===== config.mk =====
export PLATFORM = asap7
export DESIGN_NAME = result_display
export DESIGN_NICKNAME = d
export VERILOG_FILES = /design/src/rtl/calc_display_pkg.sv /design/src/rtl/bin2bcd_dd.sv /design/src/rtl/result_display.sv
export SDC_FILE = /design/constraint.sdc
export NUM_CORES = 1
export LEC_CHECK = 0
export BUFFER_PORTS_ARGS = -buffer_cell BUFx4_ASAP7_75t_R
export CORE_MARGIN = 3
export CORE_UTILIZATION = 42
export CORNER = BC
export DETAILED_ROUTE_END_ITERATION = 7
export GPL_TIMING_DRIVEN = 0
export PLACE_DENSITY = 0.69
export RECOVER_POWER = 50
export SLEW_MARGIN = 20
export SYNTH_ARGS = -nofsm -noshare
export SYNTH_HDL_FRONTEND = slang
export SYNTH_HIERARCHICAL = 1
export SYNTH_MINIMUM_KEEP_SIZE = 0
export SYNTH_SLANG_ARGS = --single-unit
export TNS_END_PERCENT = 10

===== constraint.sdc =====
# times in ps, capacitances in fF
create_clock -name clk -period 340 [get_ports clk]
set_clock_uncertainty 20 [all_clocks]
set_input_delay 51 -clock clk [delete_from_list [all_inputs] [get_ports clk]]
set_output_delay 51 -clock clk [all_outputs]
set_load 10 [all_outputs]

===== src/rtl/calc_display_pkg.sv =====
// Shared types and constants for the calculator result display: FSM states,
// display geometry and active-low seven-segment glyphs {g,f,e,d,c,b,a}.
package calc_display_pkg;

  typedef enum logic [1:0] {StIdle, StLoad, StShift, StDone} dispState_e;

  localparam int unsigned NUM_BCD_DIGITS = 10;
  localparam int unsigned NUM_POS        = 8;

  localparam logic [6:0] SEG_0     = 7'h40;
  localparam logic [6:0] SEG_1     = 7'h79;
  localparam logic [6:0] SEG_2     = 7'h24;
  localparam logic [6:0] SEG_3     = 7'h30;
  localparam logic [6:0] SEG_4     = 7'h19;
  localparam logic [6:0] SEG_5     = 7'h12;
  localparam logic [6:0] SEG_6     = 7'h02;
  localparam logic [6:0] SEG_7     = 7'h78;
  localparam logic [6:0] SEG_8     = 7'h00;
  localparam logic [6:0] SEG_9     = 7'h10;
  localparam logic [6:0] SEG_BLANK = 7'h7F;
  localparam logic [6:0] SEG_MINUS = 7'h3F;
  localparam logic [6:0] SEG_E     = 7'h06;

  function automatic logic [6:0] digitGlyph(input logic [3:0] digit);
    logic [6:0] glyph;
    case (digit)
      4'd0:    glyph = SEG_0;
      4'd1:    glyph = SEG_1;
      4'd2:    glyph = SEG_2;
      4'd3:    glyph = SEG_3;
      4'd4:    glyph = SEG_4;
      4'd5:    glyph = SEG_5;
      4'd6:    glyph = SEG_6;
      4'd7:    glyph = SEG_7;
      4'd8:    glyph = SEG_8;
      4'd9:    glyph = SEG_9;
      default: glyph = SEG_BLANK;
    endcase
    return glyph;
  endfunction

endpackage


===== src/rtl/bin2bcd_dd.sv =====
// Sequential double-dabble converter: captures a two's-complement word on start,
// takes its magnitude, then performs 32 add-3/shift steps into a 10-digit BCD scratch.
module bin2bcd_dd
  import calc_display_pkg::*;
(
  input  logic                        clk,
  input  logic                        rst,
  input  logic                        start,
  input  logic [31:0]                 value,
  output logic                        busy,
  output logic                        done,
  output logic                        negative,
  output logic [4*NUM_BCD_DIGITS-1:0] result
);

  logic [31:0]                 valueQ;
  logic [31:0]                 magQ;
  logic [4*NUM_BCD_DIGITS-1:0] scratchQ;
  logic [4*NUM_BCD_DIGITS-1:0] adjusted;
  logic [4:0]                  cntQ;
  logic                        loadQ;
  logic                        shiftQ;
  logic                        doneQ;

  always_comb begin
    adjusted = scratchQ;
    for (int i = 0; i < NUM_BCD_DIGITS; i++) begin
      if (scratchQ[4*i +: 4] >= 4'd5) begin
        adjusted[4*i +: 4] = scratchQ[4*i +: 4] + 4'd3;
      end
    end
  end

  always_ff @(posedge clk) begin
    if (rst) begin
      valueQ   <= '0;
      magQ     <= '0;
      scratchQ <= '0;
      cntQ     <= '0;
      loadQ    <= 1'b0;
      shiftQ   <= 1'b0;
      doneQ    <= 1'b0;
    end else begin
      doneQ <= 1'b0;
      if (start && !busy) begin
        valueQ <= value;
        loadQ  <= 1'b1;
      end
      if (loadQ) begin
        // Unsigned negate, so 0x80000000 yields 2147483648.
        magQ     <= valueQ[31] ? (~valueQ + 32'd1) : valueQ;
        scratchQ <= '0;
        cntQ     <= '0;
        loadQ    <= 1'b0;
        shiftQ   <= 1'b1;
      end
      if (shiftQ) begin
        scratchQ <= {adjusted[4*NUM_BCD_DIGITS-2:0], magQ[31]};
        magQ     <= {magQ[30:0], 1'b0};
        cntQ     <= cntQ + 5'd1;
        if (cntQ == 5'd31) begin
          shiftQ <= 1'b0;
          doneQ  <= 1'b1;
        end
      end
    end
  end

  assign busy     = loadQ | shiftQ;
  assign done     = doneQ;
  assign negative = valueQ[31];
  assign result   = scratchQ;

endmodule


===== src/rtl/result_display.sv =====
// Captures a 32-bit result, converts it to sign + BCD and scans it onto an
// 8-position active-low seven-segment display. RESULT_DISPLAY_BLANK_EN enables leading-zero blanking.
module result_display
  import calc_display_pkg::*;
#(
  parameter int unsigned REFRESH_DIV = 50000
) (
  input  logic                        clk,
  input  logic                        rst,
  input  logic [31:0]                 value,
  input  logic                        value_valid,
  output logic                        busy,
  output logic                        done,
  output logic [4*NUM_BCD_DIGITS-1:0] bcd,
  output logic                        negative,
  output logic                        overflow,
  output logic [6:0]                  seg,
  output logic [NUM_POS-1:0]          an
);

  localparam int unsigned CntW = (REFRESH_DIV > 1) ? $clog2(REFRESH_DIV) : 1;
  localparam logic [CntW-1:0] CntLast = CntW'(REFRESH_DIV - 1);

  dispState_e stateQ, stateD;

  logic                        engStart;
  logic                        engBusy;
  logic                        engDone;
  logic                        engNeg;
  logic [4*NUM_BCD_DIGITS-1:0] engResult;
  logic                        engOvf;
  logic                        loadOut;

  logic [4*NUM_BCD_DIGITS-1:0] bcdQ;
  logic                        negQ;
  logic                        ovfQ;

  logic [CntW-1:0]             refreshCntQ;
  logic [2:0]                  posQ;
  logic [6:0]                  segQ;
  logic [NUM_POS-1:0]          anQ;
  logic [6:0]                  glyph;

  assign engStart = (stateQ == StIdle) && value_valid;

  bin2bcd_dd u_bin2bcd (
    .clk      (clk),
    .rst      (rst),
    .start    (engStart),
    .value    (value),
    .busy     (engBusy),
    .done     (engDone),
    .negative (engNeg),
    .result   (engResult)
  );

  always_ff @(posedge clk) begin
    if (rst) begin
      stateQ <= StIdle;
    end else begin
      stateQ <= stateD;
    end
  end

  always_comb begin
    stateD = stateQ;
    unique case (stateQ)
      StIdle:  if (value_valid) stateD = StLoad;
      StLoad:  if (engBusy) stateD = StShift;
      StShift: if (engDone) stateD = StDone;
      StDone:  stateD = StIdle;
      default: stateD = StIdle;
    endcase
  end

  always_comb begin
    busy    = (stateQ != StIdle);
    done    = (stateQ == StDone);
    // Results are latched as the engine finishes so they are visible in the done cycle.
    loadOut = (stateQ == StShift) && engDone;
  end

  assign engOvf = (|engResult[39:32]) | (engNeg & (|engResult[39:28]));

  always_ff @(posedge clk) begin
    if (rst) begin
      bcdQ <= '0;
      negQ <= 1'b0;
      ovfQ <= 1'b0;
    end else if (loadOut) begin
      bcdQ <= engResult;
      negQ <= engNeg;
      ovfQ <= engOvf;
    end
  end

  assign bcd      = bcdQ;
  assign negative = negQ;
  assign overflow = ovfQ;

`ifdef RESULT_DISPLAY_BLANK_EN
  logic [2:0] msd;
`endif

  always_comb begin
    glyph = digitGlyph(bcdQ[{posQ, 2'b00} +: 4]);
`ifdef RESULT_DISPLAY_BLANK_EN
    msd = 3'd0;
    for (int k = 1; k < NUM_POS; k++) begin
      if (bcdQ[4*k +: 4] != 4'd0) msd = 3'(k);
    end
`endif
    if (ovfQ) begin
      glyph = (posQ == 3'd0) ? SEG_E : SEG_BLANK;
    end else begin
`ifdef RESULT_DISPLAY_BLANK_EN
      if (posQ > msd) begin
        glyph = (negQ && (posQ == msd + 3'd1)) ? SEG_MINUS : SEG_BLANK;
      end
`else
      if (negQ && (posQ == 3'(NUM_POS - 1))) glyph = SEG_MINUS;
`endif
    end
  end

  // seg and an are registered together so they switch on the same edge.
  always_ff @(posedge clk) begin
    if (rst) begin
      refreshCntQ <= '0;
      posQ        <= 3'd0;
      segQ        <= SEG_0;
      anQ         <= ~NUM_POS'(1);
    end else begin
      if (refreshCntQ == CntLast) begin
        refreshCntQ <= '0;
        posQ        <= posQ + 3'd1;
      end else begin
        refreshCntQ <= refreshCntQ + CntW'(1);
      end
      segQ <= glyph;
      anQ  <= ~(NUM_POS'(1) << posQ);
    end
  end

  assign seg = segQ;
  assign an  = anQ;

endmodule


===== asap7_excerpts/config.mk =====
# Excerpt of asap7/config.mk
# A value set with ?= is a default, which the design's own settings replace.
export DONT_USE_CELLS          = *x1p*_ASAP7* *xp*_ASAP7*
export DONT_USE_CELLS          += SDF* ICG*
export MIN_ROUTING_LAYER       ?= M2
export MIN_CLK_ROUTING_LAYER   ?= M4
export MAX_ROUTING_LAYER       ?= M7

===== asap7_excerpts/tech.lef =====
# Excerpt of asap7/lef/asap7_tech_1x_201209.lef
LAYER M1
  TYPE ROUTING ;
  DIRECTION VERTICAL ;
  PITCH 0.036 ;
  WIDTH 0.018 ;
END M1
LAYER M2
  TYPE ROUTING ;
  DIRECTION HORIZONTAL ;
  WIDTH 0.018 ;
  PITCH 0.045 0.036 ;
END M2
LAYER M3
  TYPE ROUTING ;
  DIRECTION VERTICAL ;
  PITCH 0.036 ;
  WIDTH 0.018 ;
END M3
LAYER M4
  TYPE ROUTING ;
  DIRECTION HORIZONTAL ;
  PITCH 0.048 ;
  WIDTH 0.024 ;
END M4
LAYER M5
  TYPE ROUTING ;
  DIRECTION VERTICAL ;
  PITCH 0.048 ;
  WIDTH 0.024 ;
END M5
LAYER M6
  TYPE ROUTING ;
  DIRECTION HORIZONTAL ;
  PITCH 0.064 ;
  WIDTH 0.032 ;
END M6
LAYER M7
  TYPE ROUTING ;
  DIRECTION VERTICAL ;
  PITCH 0.064 ;
  WIDTH 0.032 ;
  TYPE ROUTING ;
  DIRECTION VERTICAL ;
END M7
# Excerpt of asap7/lef/asap7sc7p5t_28_R_1x_220121a.lef
SITE asap7sc7p5t
  CLASS CORE ;
  SIZE 0.054 BY 0.270 ;
END asap7sc7p5t

===== asap7_excerpts/setRC.tcl =====
# Excerpt of asap7/setRC.tcl
# kohm/um and fF/um, for estimates until the routed wires are extracted.
set_layer_rc -layer M2 -resistance 4.62311E-02 -capacitance 1.84542E-01
set_layer_rc -layer M3 -resistance 3.63251E-02 -capacitance 1.53955E-01
set_layer_rc -layer M4 -resistance 2.03083E-02 -capacitance 1.89434E-01
set_layer_rc -layer M5 -resistance 1.93005E-02 -capacitance 1.71593E-01
set_layer_rc -layer M6 -resistance 1.18619E-02 -capacitance 1.76146E-01
set_layer_rc -layer M7 -resistance 1.25311E-02 -capacitance 1.47030E-01
set_wire_rc -signal -resistance 3.23151E-02 -capacitance 1.73323E-01
set_wire_rc -clock -resistance 5.13971E-02 -capacitance 1.44549E-01

===== asap7_excerpts/cells.lib =====
/* Excerpt of the cell library that the flow read, with its values unchanged. It holds, for a
   selection of cell families, the type with the most instances after synthesis of the first run.
   Some cells of the worst setup path after layout of the first run are included. Delay tables are
   given for some arcs of that path, cut to the rows and columns near its slews and loads. Of an
   arc's conditions, only those that set its delay on the path are kept. Further tables are
   examples, with their first few index points only. Units and nominal conditions, the same in each
   file, are given once. Everything else is left out. */
/* asap7/lib/NLDM/asap7sc7p5t_AO_RVT_FF_nldm_211120.lib.gz */
library (asap7sc7p5t_AO_RVT_FF_nldm_211120) {
  delay_model : table_lookup;
  capacitive_load_unit (1,ff);
  leakage_power_unit : "1pW";
  time_unit : "1ps";
  voltage_unit : "1V";
  nom_temperature : 0;
  nom_voltage : 0.77;
  operating_conditions (PVT_0P77V_0C) {
    process : 1;
    temperature : 0;
    voltage : 0.77;
  }
  lu_table_template (delay_template_7x7_x1) {
    variable_1 : input_net_transition;
    variable_2 : total_output_net_capacitance;
  }
  power_lut_template (power_template_7x7_x1) {
    variable_1 : input_transition_time;
    variable_2 : total_output_net_capacitance;
  }
  cell (AO21x1_ASAP7_75t_R) {
    area : 0.08748;
    leakage_power () {
      value : 82.0151;
    }
    pin (Y) {
      direction : output;
      function : "(A1 * A2) + (B)";
      internal_power () {
        related_pin : "B";
        when : "(!A1 * !A2)";
        rise_power (power_template_7x7_x1) {
          index_1 ("5, 10, 20");
          index_2 ("0.72, 1.44");
          values ( \
            "0.124563, 0.130423", \
            "0.118582, 0.123404", \
            "0.11508, 0.119451" \
          );
        }
      }
    }
    pin (A1) {
      direction : input;
      capacitance : 0.620008;
      rise_capacitance : 0.620008;
      fall_capacitance : 0.611597;
    }
    pin (A2) {
      direction : input;
      capacitance : 0.634173;
      rise_capacitance : 0.634173;
      fall_capacitance : 0.634001;
    }
    pin (B) {
      direction : input;
      capacitance : 0.634463;
      rise_capacitance : 0.626818;
      fall_capacitance : 0.634463;
    }
  }
  cell (AOI211x1_ASAP7_75t_R) {
    area : 0.17496;
    pin (Y) {
      direction : output;
      function : "(!A1 * !B * !C) + (!A2 * !B * !C)";
      timing () {
        related_pin : "B";
        timing_sense : negative_unate;
        timing_type : combinational;
        when : "(!A1 * A2 * !C)";
        cell_fall (delay_template_7x7_x1) {
          index_1 ("10, 20, 40");
          index_2 ("1.44, 2.88, 5.76");
          values ( \
            "9.86091, 13.2801, 20.0345", \
            "12.6352, 16.5034, 23.271", \
            "16.4471, 21.5133, 29.5156" \
          );
        }
      }
    }
    pin (A1) {
      direction : input;
      capacitance : 0.91577;
      rise_capacitance : 0.9071;
      fall_capacitance : 0.91577;
    }
    pin (A2) {
      direction : input;
      capacitance : 0.997;
      rise_capacitance : 0.981187;
      fall_capacitance : 0.997;
    }
    pin (B) {
      direction : input;
      capacitance : 0.975073;
      rise_capacitance : 0.958762;
      fall_capacitance : 0.975073;
    }
    pin (C) {
      direction : input;
      capacitance : 1.05968;
      rise_capacitance : 1.05968;
      fall_capacitance : 1.05803;
    }
  }
}
/* asap7/lib/NLDM/asap7sc7p5t_INVBUF_RVT_FF_nldm_220122.lib.gz */
library (asap7sc7p5t_INVBUF_RVT_FF_nldm_211120) {
  lu_table_template (delay_template_7x7_x1) {
    variable_1 : input_net_transition;
    variable_2 : total_output_net_capacitance;
  }
  cell (BUFx2_ASAP7_75t_R) {
    area : 0.0729;
    pin (Y) {
      direction : output;
      function : "A";
      timing () {
        related_pin : "A";
        timing_sense : positive_unate;
        timing_type : combinational;
        cell_rise (delay_template_7x7_x1) {
          index_1 ("20, 40, 80");
          index_2 ("2.88, 5.76, 11.52");
          values ( \
            "19.4002, 23.4934, 31.2509", \
            "23.184, 27.2907, 35.1222", \
            "28.1015, 32.3042, 40.0777" \
          );
        }
      }
    }
    pin (A) {
      direction : input;
      capacitance : 0.577042;
      rise_capacitance : 0.577042;
      fall_capacitance : 0.576706;
    }
  }
  cell (INVx1_ASAP7_75t_R) {
    area : 0.04374;
    leakage_power () {
      value : 32.6162;
    }
    pin (Y) {
      direction : output;
      function : "!A";
    }
    pin (A) {
      direction : input;
      capacitance : 0.683716;
      rise_capacitance : 0.683678;
      fall_capacitance : 0.683716;
    }
  }
}
/* asap7/lib/NLDM/asap7sc7p5t_OA_RVT_FF_nldm_211120.lib.gz */
library (asap7sc7p5t_OA_RVT_FF_nldm_211120) {
  lu_table_template (delay_template_7x7_x1) {
    variable_1 : input_net_transition;
    variable_2 : total_output_net_capacitance;
  }
  cell (OA211x2_ASAP7_75t_R) {
    area : 0.11664;
    pin (Y) {
      direction : output;
      function : "(A1 * B * C) + (A2 * B * C)";
      timing () {
        related_pin : "B";
        timing_sense : positive_unate;
        timing_type : combinational;
        when : "(A1 * A2 * C)";
        cell_fall (delay_template_7x7_x1) {
          index_1 ("5, 10, 20");
          index_2 ("1.44, 2.88");
          values ( \
            "25.5709, 28.4498", \
            "27.1545, 30.0301", \
            "30.2822, 33.1619" \
          );
        }
      }
    }
    pin (A1) {
      direction : input;
      capacitance : 0.541166;
      rise_capacitance : 0.536639;
      fall_capacitance : 0.541166;
    }
    pin (A2) {
      direction : input;
      capacitance : 0.570419;
      rise_capacitance : 0.570067;
      fall_capacitance : 0.570419;
    }
    pin (B) {
      direction : input;
      capacitance : 0.437017;
      rise_capacitance : 0.437017;
      fall_capacitance : 0.430291;
    }
    pin (C) {
      direction : input;
      capacitance : 0.447261;
      rise_capacitance : 0.447261;
      fall_capacitance : 0.439142;
    }
  }
}
/* asap7/lib/NLDM/asap7sc7p5t_SIMPLE_RVT_FF_nldm_211120.lib.gz */
library (asap7sc7p5t_SIMPLE_RVT_FF_nldm_250407) {
  lu_table_template (delay_template_7x7) {
    variable_1 : input_net_transition;
    variable_2 : total_output_net_capacitance;
  }
  cell (AND2x2_ASAP7_75t_R) {
    area : 0.08748;
    pin (Y) {
      direction : output;
      function : "(A * B)";
      timing () {
        related_pin : "B";
        timing_sense : positive_unate;
        timing_type : combinational;
        cell_fall (delay_template_7x7) {
          index_1 ("10, 20, 40, 80");
          index_2 ("1.44, 2.88, 5.76");
          values ( \
            "15.5715, 17.8149, 21.6388", \
            "18.7696, 20.9977, 24.8384", \
            "23.5796, 25.9486, 29.8863", \
            "30.38, 32.9329, 37.0757" \
          );
        }
      }
    }
    pin (A) {
      direction : input;
      capacitance : 0.565527;
      rise_capacitance : 0.565527;
      fall_capacitance : 0.554236;
    }
    pin (B) {
      direction : input;
      capacitance : 0.577011;
      rise_capacitance : 0.576139;
      fall_capacitance : 0.577011;
    }
  }
  cell (AND4x1_ASAP7_75t_R) {
    area : 0.10206;
    pin (Y) {
      direction : output;
      function : "(A * B * C * D)";
      timing () {
        related_pin : "C";
        timing_sense : positive_unate;
        timing_type : combinational;
        cell_rise (delay_template_7x7) {
          index_1 ("20, 40");
          index_2 ("0.72, 1.44");
          values ( \
            "23.4164, 26.2972", \
            "25.615, 28.5882" \
          );
        }
      }
    }
    pin (A) {
      direction : input;
      capacitance : 0.65759;
      rise_capacitance : 0.656388;
      fall_capacitance : 0.65759;
    }
    pin (B) {
      direction : input;
      capacitance : 0.613859;
      rise_capacitance : 0.613859;
      fall_capacitance : 0.603316;
    }
    pin (C) {
      direction : input;
      capacitance : 0.612111;
      rise_capacitance : 0.612111;
      fall_capacitance : 0.600632;
    }
    pin (D) {
      direction : input;
      capacitance : 0.630056;
      rise_capacitance : 0.630056;
      fall_capacitance : 0.617848;
    }
  }
  cell (OR4x1_ASAP7_75t_R) {
    area : 0.10206;
    pin (Y) {
      direction : output;
      function : "(A) + (B) + (C) + (D)";
      timing () {
        related_pin : "B";
        timing_sense : positive_unate;
        timing_type : combinational;
        cell_fall (delay_template_7x7) {
          index_1 ("5, 10, 20, 40");
          index_2 ("0.72, 1.44");
          values ( \
            "23.7375, 26.6206", \
            "24.6858, 27.5613", \
            "26.8262, 29.6945", \
            "30.6761, 33.656" \
          );
        }
      }
    }
    pin (A) {
      direction : input;
      capacitance : 0.65693;
      rise_capacitance : 0.65693;
      fall_capacitance : 0.65538;
    }
    pin (B) {
      direction : input;
      capacitance : 0.613645;
      rise_capacitance : 0.602144;
      fall_capacitance : 0.613645;
    }
    pin (C) {
      direction : input;
      capacitance : 0.612334;
      rise_capacitance : 0.599666;
      fall_capacitance : 0.612334;
    }
    pin (D) {
      direction : input;
      capacitance : 0.630443;
      rise_capacitance : 0.61667;
      fall_capacitance : 0.630443;
    }
  }
}
/* asap7/lib/NLDM/asap7sc7p5t_SEQ_RVT_FF_nldm_220123.lib */
library (asap7sc7p5t_SEQ_RVT_FF_nldm_220123) {
  lu_table_template (delay_template_7x7) {
    variable_1 : input_net_transition;
    variable_2 : total_output_net_capacitance;
  }
  power_lut_template (passive_power_template_7x1) {
    variable_1 : input_transition_time;
  }
  cell (DFFHQNx1_ASAP7_75t_R) {
    area : 0.2916;
    leakage_power () {
      value : 150.698;
    }
    pin (QN) {
      direction : output;
      function : "IQN";
      timing () {
        related_pin : "CLK";
        timing_sense : non_unate;
        timing_type : rising_edge;
        cell_rise (delay_template_7x7) {
          index_1 ("10, 20");
          index_2 ("5.76, 11.52");
          values ( \
            "53.2093, 69.1807", \
            "55.7888, 71.7458" \
          );
        }
      }
    }
    pin (CLK) {
      direction : input;
      capacitance : 0.52201;
      rise_capacitance : 0.517449;
      fall_capacitance : 0.52201;
      internal_power () {
        when : "(!D * !QN)";
        fall_power (passive_power_template_7x1) {
          index_1 ("5, 10");
          values ( \
            "0.729938, 0.724046" \
          );
        }
      }
    }
    pin (D) {
      direction : input;
      capacitance : 0.62135;
      rise_capacitance : 0.62135;
      fall_capacitance : 0.619256;
    }
    ff (IQN,IQNN) {
      clocked_on : "CLK";
      next_state : "!D";
    }
  }
}

* Cells and area after synthesis of the first run, for the excerpt's cell types
** Instances and area
- DFFHQNx1 :: number 190, total area 55.404 µm²
- INVx1 :: number 125, total area 5.468 µm²
- AO21x1 :: number 95, total area 8.311 µm²
- OA211x2 :: number 94, total area 10.964 µm²
- BUFx2 :: number 64, total area 4.666 µm²
- AND2x2 :: number 62, total area 5.424 µm²
- AND4x1 :: number 30, total area 3.062 µm²
- OR4x1 :: number 12, total area 1.225 µm²
- AOI211x1 :: number 8, total area 1.400 µm²
- other types (42) :: number 404, total area 46.204 µm²
- total :: number 1084, total area 142.126 µm²

* Cell delays on the worst setup path of the routed design of the first run
With extracted wires. A load is pins plus wire; the timer also models wire resistance, so a delay can differ from the table's value at that load.
** Launch
- Path kind :: reg2reg
- Clock arrival at the launching flip-flop :: 66.8 ps
** Arc by arc
- DFFHQNx1 :: timing arc CLK to QN, edge in and out rise to rise, input wire delay 0.0 ps, input slew 16.1 ps, fanout 6, output load 6.08 fF, cell delay 54.9 ps
- BUFx2 :: timing arc A to Y, edge in and out rise to rise, input wire delay 1.6 ps, input slew 45.8 ps, fanout 10, output load 9.74 fF, cell delay 33.2 ps
- BUFx2 :: timing arc A to Y, edge in and out rise to rise, input wire delay 0.2 ps, input slew 33.5 ps, fanout 10, output load 8.98 fF, cell delay 29.3 ps
- AND4x1 :: timing arc C to Y, edge in and out rise to rise, input wire delay 0.9 ps, input slew 32.3 ps, fanout 1, output load 1.02 fF, cell delay 26.0 ps
- AOI211x1 :: timing arc B to Y, edge in and out rise to fall, input wire delay 0.1 ps, input slew 12.7 ps, fanout 2, output load 1.77 fF, cell delay 11.4 ps
- AND2x2 :: timing arc B to Y, edge in and out fall to fall, input wire delay 0.1 ps, input slew 26.5 ps, fanout 7, output load 5.32 fF, cell delay 25.7 ps
- OR4x1 :: timing arc B to Y, edge in and out fall to fall, input wire delay 0.3 ps, input slew 17.5 ps, fanout 1, output load 0.71 fF, cell delay 26.2 ps
- OA211x2 :: timing arc B to Y, edge in and out fall to fall, input wire delay 0.1 ps, input slew 9.8 ps, fanout 1, output load 0.66 fF, cell delay 25.5 ps
** At the end point
- Data arrival time :: 302.3 ps
- Required time :: 382.3 ps
- Setup slack :: 80.0 ps

==> flow_summary.ini, run 1 <==
[clocking]
cts.clk_slew.worst_paths_ps = 16
clk_latency_ps = 67
cts_tree = done
cts_root_buf = BUFx4
numCtsBuffers = 17
post_cts_resized = 0
cts_sinks = 190
cts.htree.levels = 4
clockBufferDepth = 2

[timing]
rsz0062_at_grt = no
setup_viol = 0
setup_tns_ps = 0
relSlewSlack_pct = 75.10
final.period_utilization_pct = 76.47
min_period_ps = 260.0
max_freq_mhz = 3846
hold_viol_final = 0
fin_ws_ps = 80.02
tightestPinTransition_ps = 79.68
slew_viol_final = 0

[worst_setup_path]
end_kind = register
path_class = reg2reg
critPathLaunchType = register
worstPathArrival_ps = 302
worstPathRequired_ps = 382
worst-path-max-fanout = 10

[layout]
ff_latch_area_um2 = 55.40
antenna_cells = 0
finalNonFillerCells = 1408
final_layout_size_suffix_gt1_share_pct = 40.19
area_growth_pct = 16.70
multi_input_area_um2 = 74.17
fillers = 1610
nets = 1296

[global_route]
grt_pass1_wl_um = 5082
grt_pass1_vias = 9625
grt_max_degree = 20
overflow = 0
track_usage_pct = 6.634

[placed_design]
dp_hpwl_um = 2516
dp_worst_setup_slack_ps = 80.54
gp_congestion = 0.5655
dp_cells = 1311
portBuffers = 93

[synth]
synth.distinct_cells = 51
yosys_register_bits = 190
synth_area_um2 = 142.1
ys.flop_type = DFFHQNx1
synthCells = 1084
async_reset_ff_share_pct = 0
yosysWarnings = 33
syn_avg_cell_area_um2 = 0.1311
synth-seq-area-share_pct = 38.98
syn_nets = 1119

[drt]
vias_per_cell = 7.533
ant_nets = 0
routed_wl_um = 3309
first_iter_violations = 260
vias = 10610
first_pass_iters = 4
drt-wirelength-per-cell_um = 2.350
drc_errors = 0

[power]
pwr-share-comb_pct = 18.2
clkPwrFrac_pct = 35.8
internal_power_mw = 1.411
ir_drop_mv = 4.666
switchingPower_mw = 0.6063
p_sw_share_pct = 30.05
power_leakage_nw = 113.6
power.density_mw_per_mm2 = 12160
p_seq_share_pct = 46.0

[floorplan]
chipWidth_um = 24.40
initial_utilization_pct = 42.79
dieArea_um2 = 595.1
core_um2 = 332.1
io-pin-count = 94
die_h_um = 24.40
fp-row-count = 67

[status]
status = complete, no violations

[job]
cap_violations = 0

[min_path]
hold_path.class = in2reg
-- final cells by class --
| type | instances | share of cell area, % |
|---|---|---|
| Clock buffer | 18 | 2.171 |
| Inverter | 126 | 3.332 |
| Tap cell | 134 | 2.356 |
| Timing Repair Buffer | 158 | 8.474 |
| Buffer | 78 | 3.824 |
| Clock inverter | 14 | 1.723 |
| Multi-Input combinational cell | 690 | 44.72 |
| Sequential cell | 190 | 33.40 |
-- per-stage QoR --
step | power (mW) | util (%) | hold slack, ps | instance area, um^2
after floorplan | 1.254 | - | 16.12 | 142.1
after detailed placement | 1.311 | 46.83 | 17.78 | 155.5
final | 2.018 | 49.94 | 9.175 | 165.9
after global placement | 1.310 | 46.83 | 16.97 | 155.5
after global routing | 2.064 | 49.94 | 6.101 | 165.9
after CTS | 2.025 | 50.20 | 5.952 | 166.7
-- sequential cells by signal, summed over array words and instances, names as in the netlist, 2 cells and up --
| name | count |
|---|---|
| an | 8 |
| bcd | 40 |
| posQ | 3 |
| refreshCntQ | 16 |
| seg | 7 |
| stateQ | 2 |
| u_bin2bcd/cntQ | 5 |
| u_bin2bcd/magQ | 32 |
| u_bin2bcd/result | 40 |
| u_bin2bcd/valueQ | 32 |
-- layer usage --
metal | track usage, % | wire length (um) | part of all wire, %
M7 | 0 | 0 | 0
M6 | 0 | 0 | 0
M5 | 1.246 | 65 | 2.0
M4 | 3.027 | 343 | 10
M3 | 13.34 | 1584 | 48
M2 | 14.54 | 1316 | 40
-- worst max-delay path: stages (launching register included) --
cell	delay [ps]
DFFHQNx1	55
BUFx2	33
BUFx2	29
AND4x1	26
AOI211x1	11
AND2x2	26
OR4x1	26
OA211x2	26
-- cell families after synthesis --
kind of cell / count (synthesis) / share of synthesized area [%]
XOR/XNOR: 28 / 3.272
buffers and inverters: 204 / 8.463
AND/OR/NAND/NOR: 308 / 20.52
flip-flops: 190 / 38.98
AO/OA/AOI/OAI: 354 / 28.76
-- synthesized netlist by cell type (3+ instances only) --
master    instances  share of area [%]
INVx1           125                3.8
NAND2x1          79                4.9
XOR2x2            6               0.68
AND3x1           37                2.3
OAI21x1          33                2.7
AND5x2            4               0.82
AO33x2            6               0.62
AO21x1           95                5.8
DFFHQNx1        190                 39
OR3x1            38                2.3
AOI211x1          8               0.98
XOR2x1           10                1.2
AND2x2           62                3.8
XNOR2x2          11                1.2
BUFx6f            7               0.72
OA33x2            8               0.82
OR2x2             8               0.49
AOI21x1          19                1.6
AO22x1            7               0.65
AND4x1           30                2.2
OR3x2             3               0.22
AO221x1           3               0.31
OR5x1             4               0.33
AO32x1           28                2.3
OR4x1            12               0.86
AND5x1            4               0.33
OAI22x1          18                1.8
AND4x2            3               0.25
BUFx3             5               0.31
NOR2x1           14               0.86
OA211x2          94                7.7
AO22x2            6               0.62
OA21x2           17                1.2
BUFx2            64                3.3
OR3x4             4               0.37
-- power groups by stage --
stage / clock [mW] / sequential [mW] / combinational, mW
after floorplan: 0 / 0.952 / 0.302
after global placement: 0 / 0.957 / 0.353
after detailed placement: 0 / 0.957 / 0.354
after CTS: 0.726 / 0.929 / 0.370
after global routing: 0.753 / 0.928 / 0.382
final: 0.723 / 0.927 / 0.367
-- worst paths after layout --
path	startpoint	depth (start not counted)	slack, ps	to
setup reg to reg	posQ[1]$_SDFFE_PP0P_	7	80	seg[3]$_SDFF_PP0_
setup / recovery	posQ[1]$_SDFFE_PP0P_	7	80	seg[3]$_SDFF_PP0_
hold reg to reg	u_bin2bcd/magQ[31]$_SDFFE_PP0P_	1	15	u_bin2bcd/result[0]$_SDFFE_PP0P_
hold / removal	rst	5	9	seg[0]$_SDFF_PP0_
-- cells in the final DEF, fill, tap and decap left out, types with 33 or more instances in the layout --
cell type,Yosys,routed
AND2x2,62,62
OAI21x1,33,33
NAND2x1,79,79
BUFx4,0,88
OA211x2,94,94
OR3x1,38,38
DFFHQNx1,190,190
AO21x1,95,95
BUFx2,64,138
INVx1,125,125
AND3x1,37,37
-- timing repair --
item / 4_1_cts / 5_1_grt
hold buffers: 65 / 0
setup buffers: 0 / 0
endpoints found under the hold margin: 37 / 0
Power figures use the tool's default switching activity.
==> run 2: changes to the inputs <==
- ABC_AREA: unset -> 1
- clock period: 340 -> 270 ps (I/O delays scaled with it)
==> run 2 against run 1 <==
Effect of this change:
- final area is 5.5% higher
- worst hold slack worse by 7.4 ps
- critical path depth rose by 1
- global-route usage fell by 0.56 points
- clock-buffer cell count grew 7
- core utilization grew 0.78 points
- synthesized cell count is 10% higher
- largest cell class unchanged
- highest routed layer unchanged
==> flow_summary.ini, run 2 <==
[status]
status = complete, no violations

[synth]
netlist_top_cells_count = INVx1 (202), DFFHQNx1 (190), OA21x2 (151)
synth_area_um2 = 148.8
yosys_register_bits = 190
synth-seq-area-share_pct = 37.22
synth.distinct_cells = 35
yosys.area_share.simple_pct = 19.66
syn_avg_cell_area_um2 = 0.1244
synth-xor-area-share_pct = 1.939
ys.flop_type = DFFHQNx1
synth_most_common_cell = INVx1
synthCells = 1197
synthTopCellsByArea = DFFHQNx1 (37%), OA21x2 (10%), NAND2x1 (7.7%), AOI21x1 (6.7%), INVx1 (5.9%)
syn_nets = 1232
synth_comb_area_leader = compound AO/OA/AOI/OAI gates
synthAdderAreaFrac_pct = 0
synth_top_area_share_pct = 37.22
synth_compound_area_share_pct = 30.83
async_reset_ff_share_pct = 0
yosysWarnings = 33
yosysTopAreaCell = DFFHQNx1

[worst_setup_path]
worst-path-max-fanout = 8
path_class = reg2reg
critPathSlowestCell = DFFHQNx1
critPathTopFamily = simple AND/OR/NAND/NOR gates
end_kind = register
max_stage_delay_ps = 45
worst-path-buf-inv = 1
worstPathArrival_ps = 285
critPathLaunchType = register
cp_common_cell = NAND2x1
worstPathRequired_ps = 305
crit_chain = NOR2x1, AND2x2, NAND2x1, NOR2x2, NAND2x1, NAND2x2, INVx2, AND3x1

[drt]
drc_errors = 0
first_iter_violations = 130
wl_m2_um = 1297
wl_m3_um = 1532
wl_m4_um = 269
drt-wirelength-per-cell_um = 2.022
routed_wl_um = 3148
first_pass_iters = 4
vias_per_cell = 6.736
ant_nets = 0
vias = 10490

[power]
ir_drop_mv = 8.026
clkPwrFrac_pct = 38.6
power.density_mw_per_mm2 = 16240
switchingPower_mw = 0.8263
p_sw_share_pct = 29.07
pwr-share-comb_pct = 20.8
internal_power_mw = 2.016
p_seq_share_pct = 40.6
power_leakage_nw = 118.6

[timing]
relSlewSlack_pct = 73.34
rsz0062_at_grt = no
final.period_utilization_pct = 92.80
slew_viol_final = 0
hold_viol_final = 0
setup_viol = 0
min_period_ps = 250.6
tightestPinTransition_ps = 85.31
fin_ws_ps = 19.44
setup_tns_ps = 0
max_freq_mhz = 3991

[clocking]
clk_latency_ps = 64
post_cts_resized = 0
cts_root_buf = BUFx4
cts_sinks = 190
cts.clk_slew.worst_paths_ps = 14
cts_tree = done
cts.htree.levels = 4
clockBufferDepth = 2
numCtsBuffers = 17

[placed_design]
portBuffers = 92
gp_congestion = 0.5499
dp_hpwl_um = 2469
dp_worst_setup_slack_ps = 34.98

[layout]
nets = 1443
fillers = 1736
antenna_cells = 0
ff_latch_area_um2 = 55.40
layout.cells.most_common = INVx1
final_layout_size_suffix_gt1_share_pct = 36.17
area_growth_pct = 17.57
fin_util_pct = 50.72
multi_input_area_um2 = 77.74
layout_common_cells = INVx1 (205), DFFHQNx1 (190), BUFx2 (180)

[global_route]
use_m4_pct = 2.388
track_usage_pct = 6.072
grt_use_m2_pct = 13.38
overflow = 0
busiest_layer = M2
grt_pass1_wl_um = 4870
grt_pass1_vias = 9639
m3_usage_pct = 12.53
grt_max_degree = 18

[floorplan]
fp-row-count = 68
io-pin-count = 94
chipWidth_um = 24.83
initial_utilization_pct = 43.14
dieArea_um2 = 616.3
die_h_um = 24.83
core_um2 = 345.0

[job]
cap_violations = 0

[min_path]
hold_path.class = in2reg
## run 2: cell types whose count changed after synthesis, sizes merged, moves of 59 or more
| cell | delta |
|---|---|
| OA21 | +134 |
| OA211 | -92 |
| INV | +86 |
| NAND2 | +68 |
| AOI21 | +66 |
| NOR2 | +66 |
| AO21 | -59 |
## run 2: layout make-up
| class | instances | share of cell area, % |
|---|---|---|
| clock buffer | 25 | 3.416 |
| buffer | 67 | 3.183 |
| tap | 136 | 2.266 |
| sequential | 190 | 31.66 |
| timing repair buffer | 192 | 9.081 |
| inverter | 212 | 5.390 |
| clock inverter | 7 | 0.5832 |
| multi-input combinational | 728 | 44.42 |
## run 2: timing repair
item,in CTS,in global routing
hold buffers,100,0
hold endpoints to repair,69,0
setup buffers,0,0
## run 2: worst min-delay path, stage by stage
cell and delay, ps:
BUFx2 10, BUFx4 17, AND3x1 15, AND3x1 14
## run 2: final timing paths
| check | cells past startpoint | start | endpoint | slack, ps |
|---|---|---|---|---|
| worst max-delay path | 8 | refreshCntQ[0]$_SDFF_PP0_ | refreshCntQ[1]$_SDFF_PP0_ | 19 |
| worst min-delay path | 4 | value_valid | u_bin2bcd/loadQ$_SDFF_PP0_ | 2 |
| worst max register to register | 8 | refreshCntQ[0]$_SDFF_PP0_ | refreshCntQ[1]$_SDFF_PP0_ | 19 |
| worst min register to register | 1 | u_bin2bcd/result[26]$_SDFFE_PP0P_ | u_bin2bcd/result[26]$_SDFFE_PP0P_ | 16 |
## run 2: power by group through the flow
stage               registers (mW)  logic [mW]  clock network [mW]
global placement              1.19       0.547                   0
finish                        1.16       0.591                1.10
CTS                           1.16       0.596                1.10
floorplan                     1.19       0.479                   0
global route                  1.16       0.617                1.13
detailed placement            1.19       0.550                   0
## run 2: kinds of logic after synthesis
family	after synthesis
AO/OA/AOI/OAI	408
XOR/XNOR	18
buffers and inverters	279
flip-flops	190
AND/OR/NAND/NOR	302
## run 2: per-layer routing
metal  vias to the layer above  share of wire, %
M4                          41               8.5
M5                           0               1.5
M7                           -                 0
M6                           0                 0
M3                         382                49
M2                        5734                41
M1                        4331                 -
## run 2: stage by stage
stage	power, mW	instances	hold WS (ps)	instance area, um^2
after floorplan	1.668	1197	15.01	148.8
after global placement	1.739	1425	15.84	162.2
after detailed placement	1.743	1425	15.83	162.2
after CTS	2.857	1557	1.743	176.5
after global routing	2.904	1557	0.6314	175.0
final	2.843	1557	1.748	175.0
==> run 3: changes to the inputs <==
- CORE_ASPECT_RATIO: unset -> 1.4
- CTS_CLUSTER_DIAMETER: unset -> 40
- clock period: 270 -> 240 ps (I/O delays scaled with it)
==> run 3 against run 2 <==
Effect of this change:
- first-iteration DRC count up 13%
- die area up 0.52%
- setup slack worse by 9.5 ps
- combinational power up 12%
- wire length down 1.6%
- critical path depth up 3
- core utilization about the same
- total power up 15%
- sequential cell count unchanged
==> flow_summary.ini, run 3 (synthesis results as in run 2) <==
[status]
status = complete, no violations

[min_path]
hp-start = value_valid
hold_path.class = in2reg

[power]
power_leakage_nw = 119.7
p_seq_share_pct = 39.9
ir_drop_mv = 9.328
internal_power_mw = 2.333
pwr-share-comb_pct = 20.2
p_sw_share_pct = 28.70
clkPwrFrac_pct = 39.9
switchingPower_mw = 0.9392
power.density_mw_per_mm2 = 18570

[worst_setup_path]
critPathTopFamily = simple AND/OR/NAND/NOR gates
worst-path-buf-inv = 3
max_stage_delay_ps = 43
worstPathArrival_ps = 261
worst-path-max-fanout = 10
end_kind = register
critPathLaunchType = register
crit_path_start = posQ[1]$_SDFFE_PP0P_
path_class = reg2reg
critPathSlowestCell = DFFHQNx1
rr_startpoint = posQ[1]$_SDFFE_PP0P_
crit_chain = BUFx12f, INVx5, NAND2x1, OAI21x1, OAI21x1, NAND2x2, INVx2, NAND2x1, AOI21x1, NOR2x1, NOR2x1
worstPathRequired_ps = 271

[placed_design]
dp_cells = 1451
gp_congestion = 0.5308
place_area_um2 = 163.0
dp_hpwl_um = 2491
portBuffers = 92

[layout]
finalNonFillerCells = 1582
antenna_cells = 0
final_layout_size_suffix_gt1_share_pct = 36.62
layout_common_cells = INVx1 (204), BUFx2 (191), DFFHQNx1 (190)
area_growth_pct = 18.41
layout.cells.most_common = INVx1
fin_area_um2 = 176.2
nets = 1443
fillers = 1757

[clocking]
clk_latency_ps = 63
numCtsBuffers = 17
cts_tree = done
cts.clk_slew.worst_paths_ps = 11
cts.htree.levels = 4
cts_sinks = 190
cts_root_buf = BUFx8
clockBufferDepth = 2

[timing]
rsz0062_at_grt = no
worst_hold_slack_ps = 3.757
setup_tns_ps = 0
min_period_ps = 230.1
final.period_utilization_pct = 95.88
tightestPinTransition_ps = 83.69
hold_viol_final = 0
setup_viol = 0
max_freq_mhz = 4346
slew_viol_final = 0
relSlewSlack_pct = 73.85

[floorplan]
io-pin-count = 94
dieArea_um2 = 619.5
fp-row-count = 81
core_um2 = 347.2
initial_utilization_pct = 42.87
chipWidth_um = 21.91
die_h_um = 28.27

[drt]
ant_nets = 0
drc_errors = 0
routed_wl_um = 3097
first_iter_violations = 147
drt-wirelength-per-cell_um = 1.958
first_pass_iters = 4
vias_per_cell = 6.504
vias = 10290

[global_route]
grt_pass1_wl_um = 4822
track_usage_pct = 6.002
grt_pass1_vias = 9645
grt_max_degree = 17
overflow = 0

[job]
cap_violations = 0
-- run 3: repair_timing --
item,in CTS,in global routing
hold buffers,100,0
setup endpoints to repair,0,22
endpoints found under the hold margin,66,0
setup buffers,0,0
resized for setup,0,2
-- run 3: cell type report --
class | instances | area, um^2 | share of cell area [%]
tap | 162 | 4.724 | 2.680
buffer | 67 | 5.861 | 3.326
timing repair buffer | 192 | 15.48 | 8.786
clock inverter | 6 | 0.5395 | 0.3061
multi-input combinational | 728 | 78.05 | 44.28
inverter | 212 | 9.477 | 5.377
clock buffer | 25 | 6.707 | 3.805
sequential | 190 | 55.40 | 31.44
-- run 3: worst paths after layout --
| check | cells after the start | slack [ps] | end |
|---|---|---|---|
| max reg2reg | 11 | 10 | seg[0]$_SDFF_PP0_ |
| max | 11 | 10 | seg[0]$_SDFF_PP0_ |
| min reg2reg | 1 | 17 | u_bin2bcd/result[26]$_SDFFE_PP0P_ |
| min | 4 | 4 | u_bin2bcd/loadQ$_SDFF_PP0_ |
-- run 3: power groups by stage --
stage	Sequential [mW]	Clock, mW	Combinational (mW)
4_1_cts	1.31	1.32	0.665
6_report	1.30	1.31	0.662
3_5_place_dp	1.34	0	0.622
5_1_grt	1.31	1.36	0.693
2_1_floorplan	1.34	0	0.539
3_3_place_gp	1.34	0	0.618
-- run 3: per-stage QoR --
stage               util [%]  power (mW)  worst slack (ps)
finish                 50.76       3.273             9.892
global route           50.76       3.356             1.873
global placement       46.93       1.959             1.957
detailed placement     46.93       1.963             1.384
floorplan                  -       1.877             24.75
CTS                    51.12       3.286            0.6779
-- run 3: metal layers --
metal | wire [um] | vias to the layer above | global-route usage, %
M4 | 233 | 34 | 2.308
M3 | 1629 | 302 | 13.25
M5 | 36 | 0 | 1.039
M1 | - | 4330 | -
M6 | 0 | 0 | 0
M7 | 0 | - | 0
M2 | 1197 | 5624 | 12.25
-- run 3: worst reg2reg max path: cells and delay by family, from the launching register on --
family                 cells  stage delay [ps]
DFF                        1               43
AOI/OAI and AO/OA          3               41
and+or+nand+nor            5               73
buffers and inverters      3               45
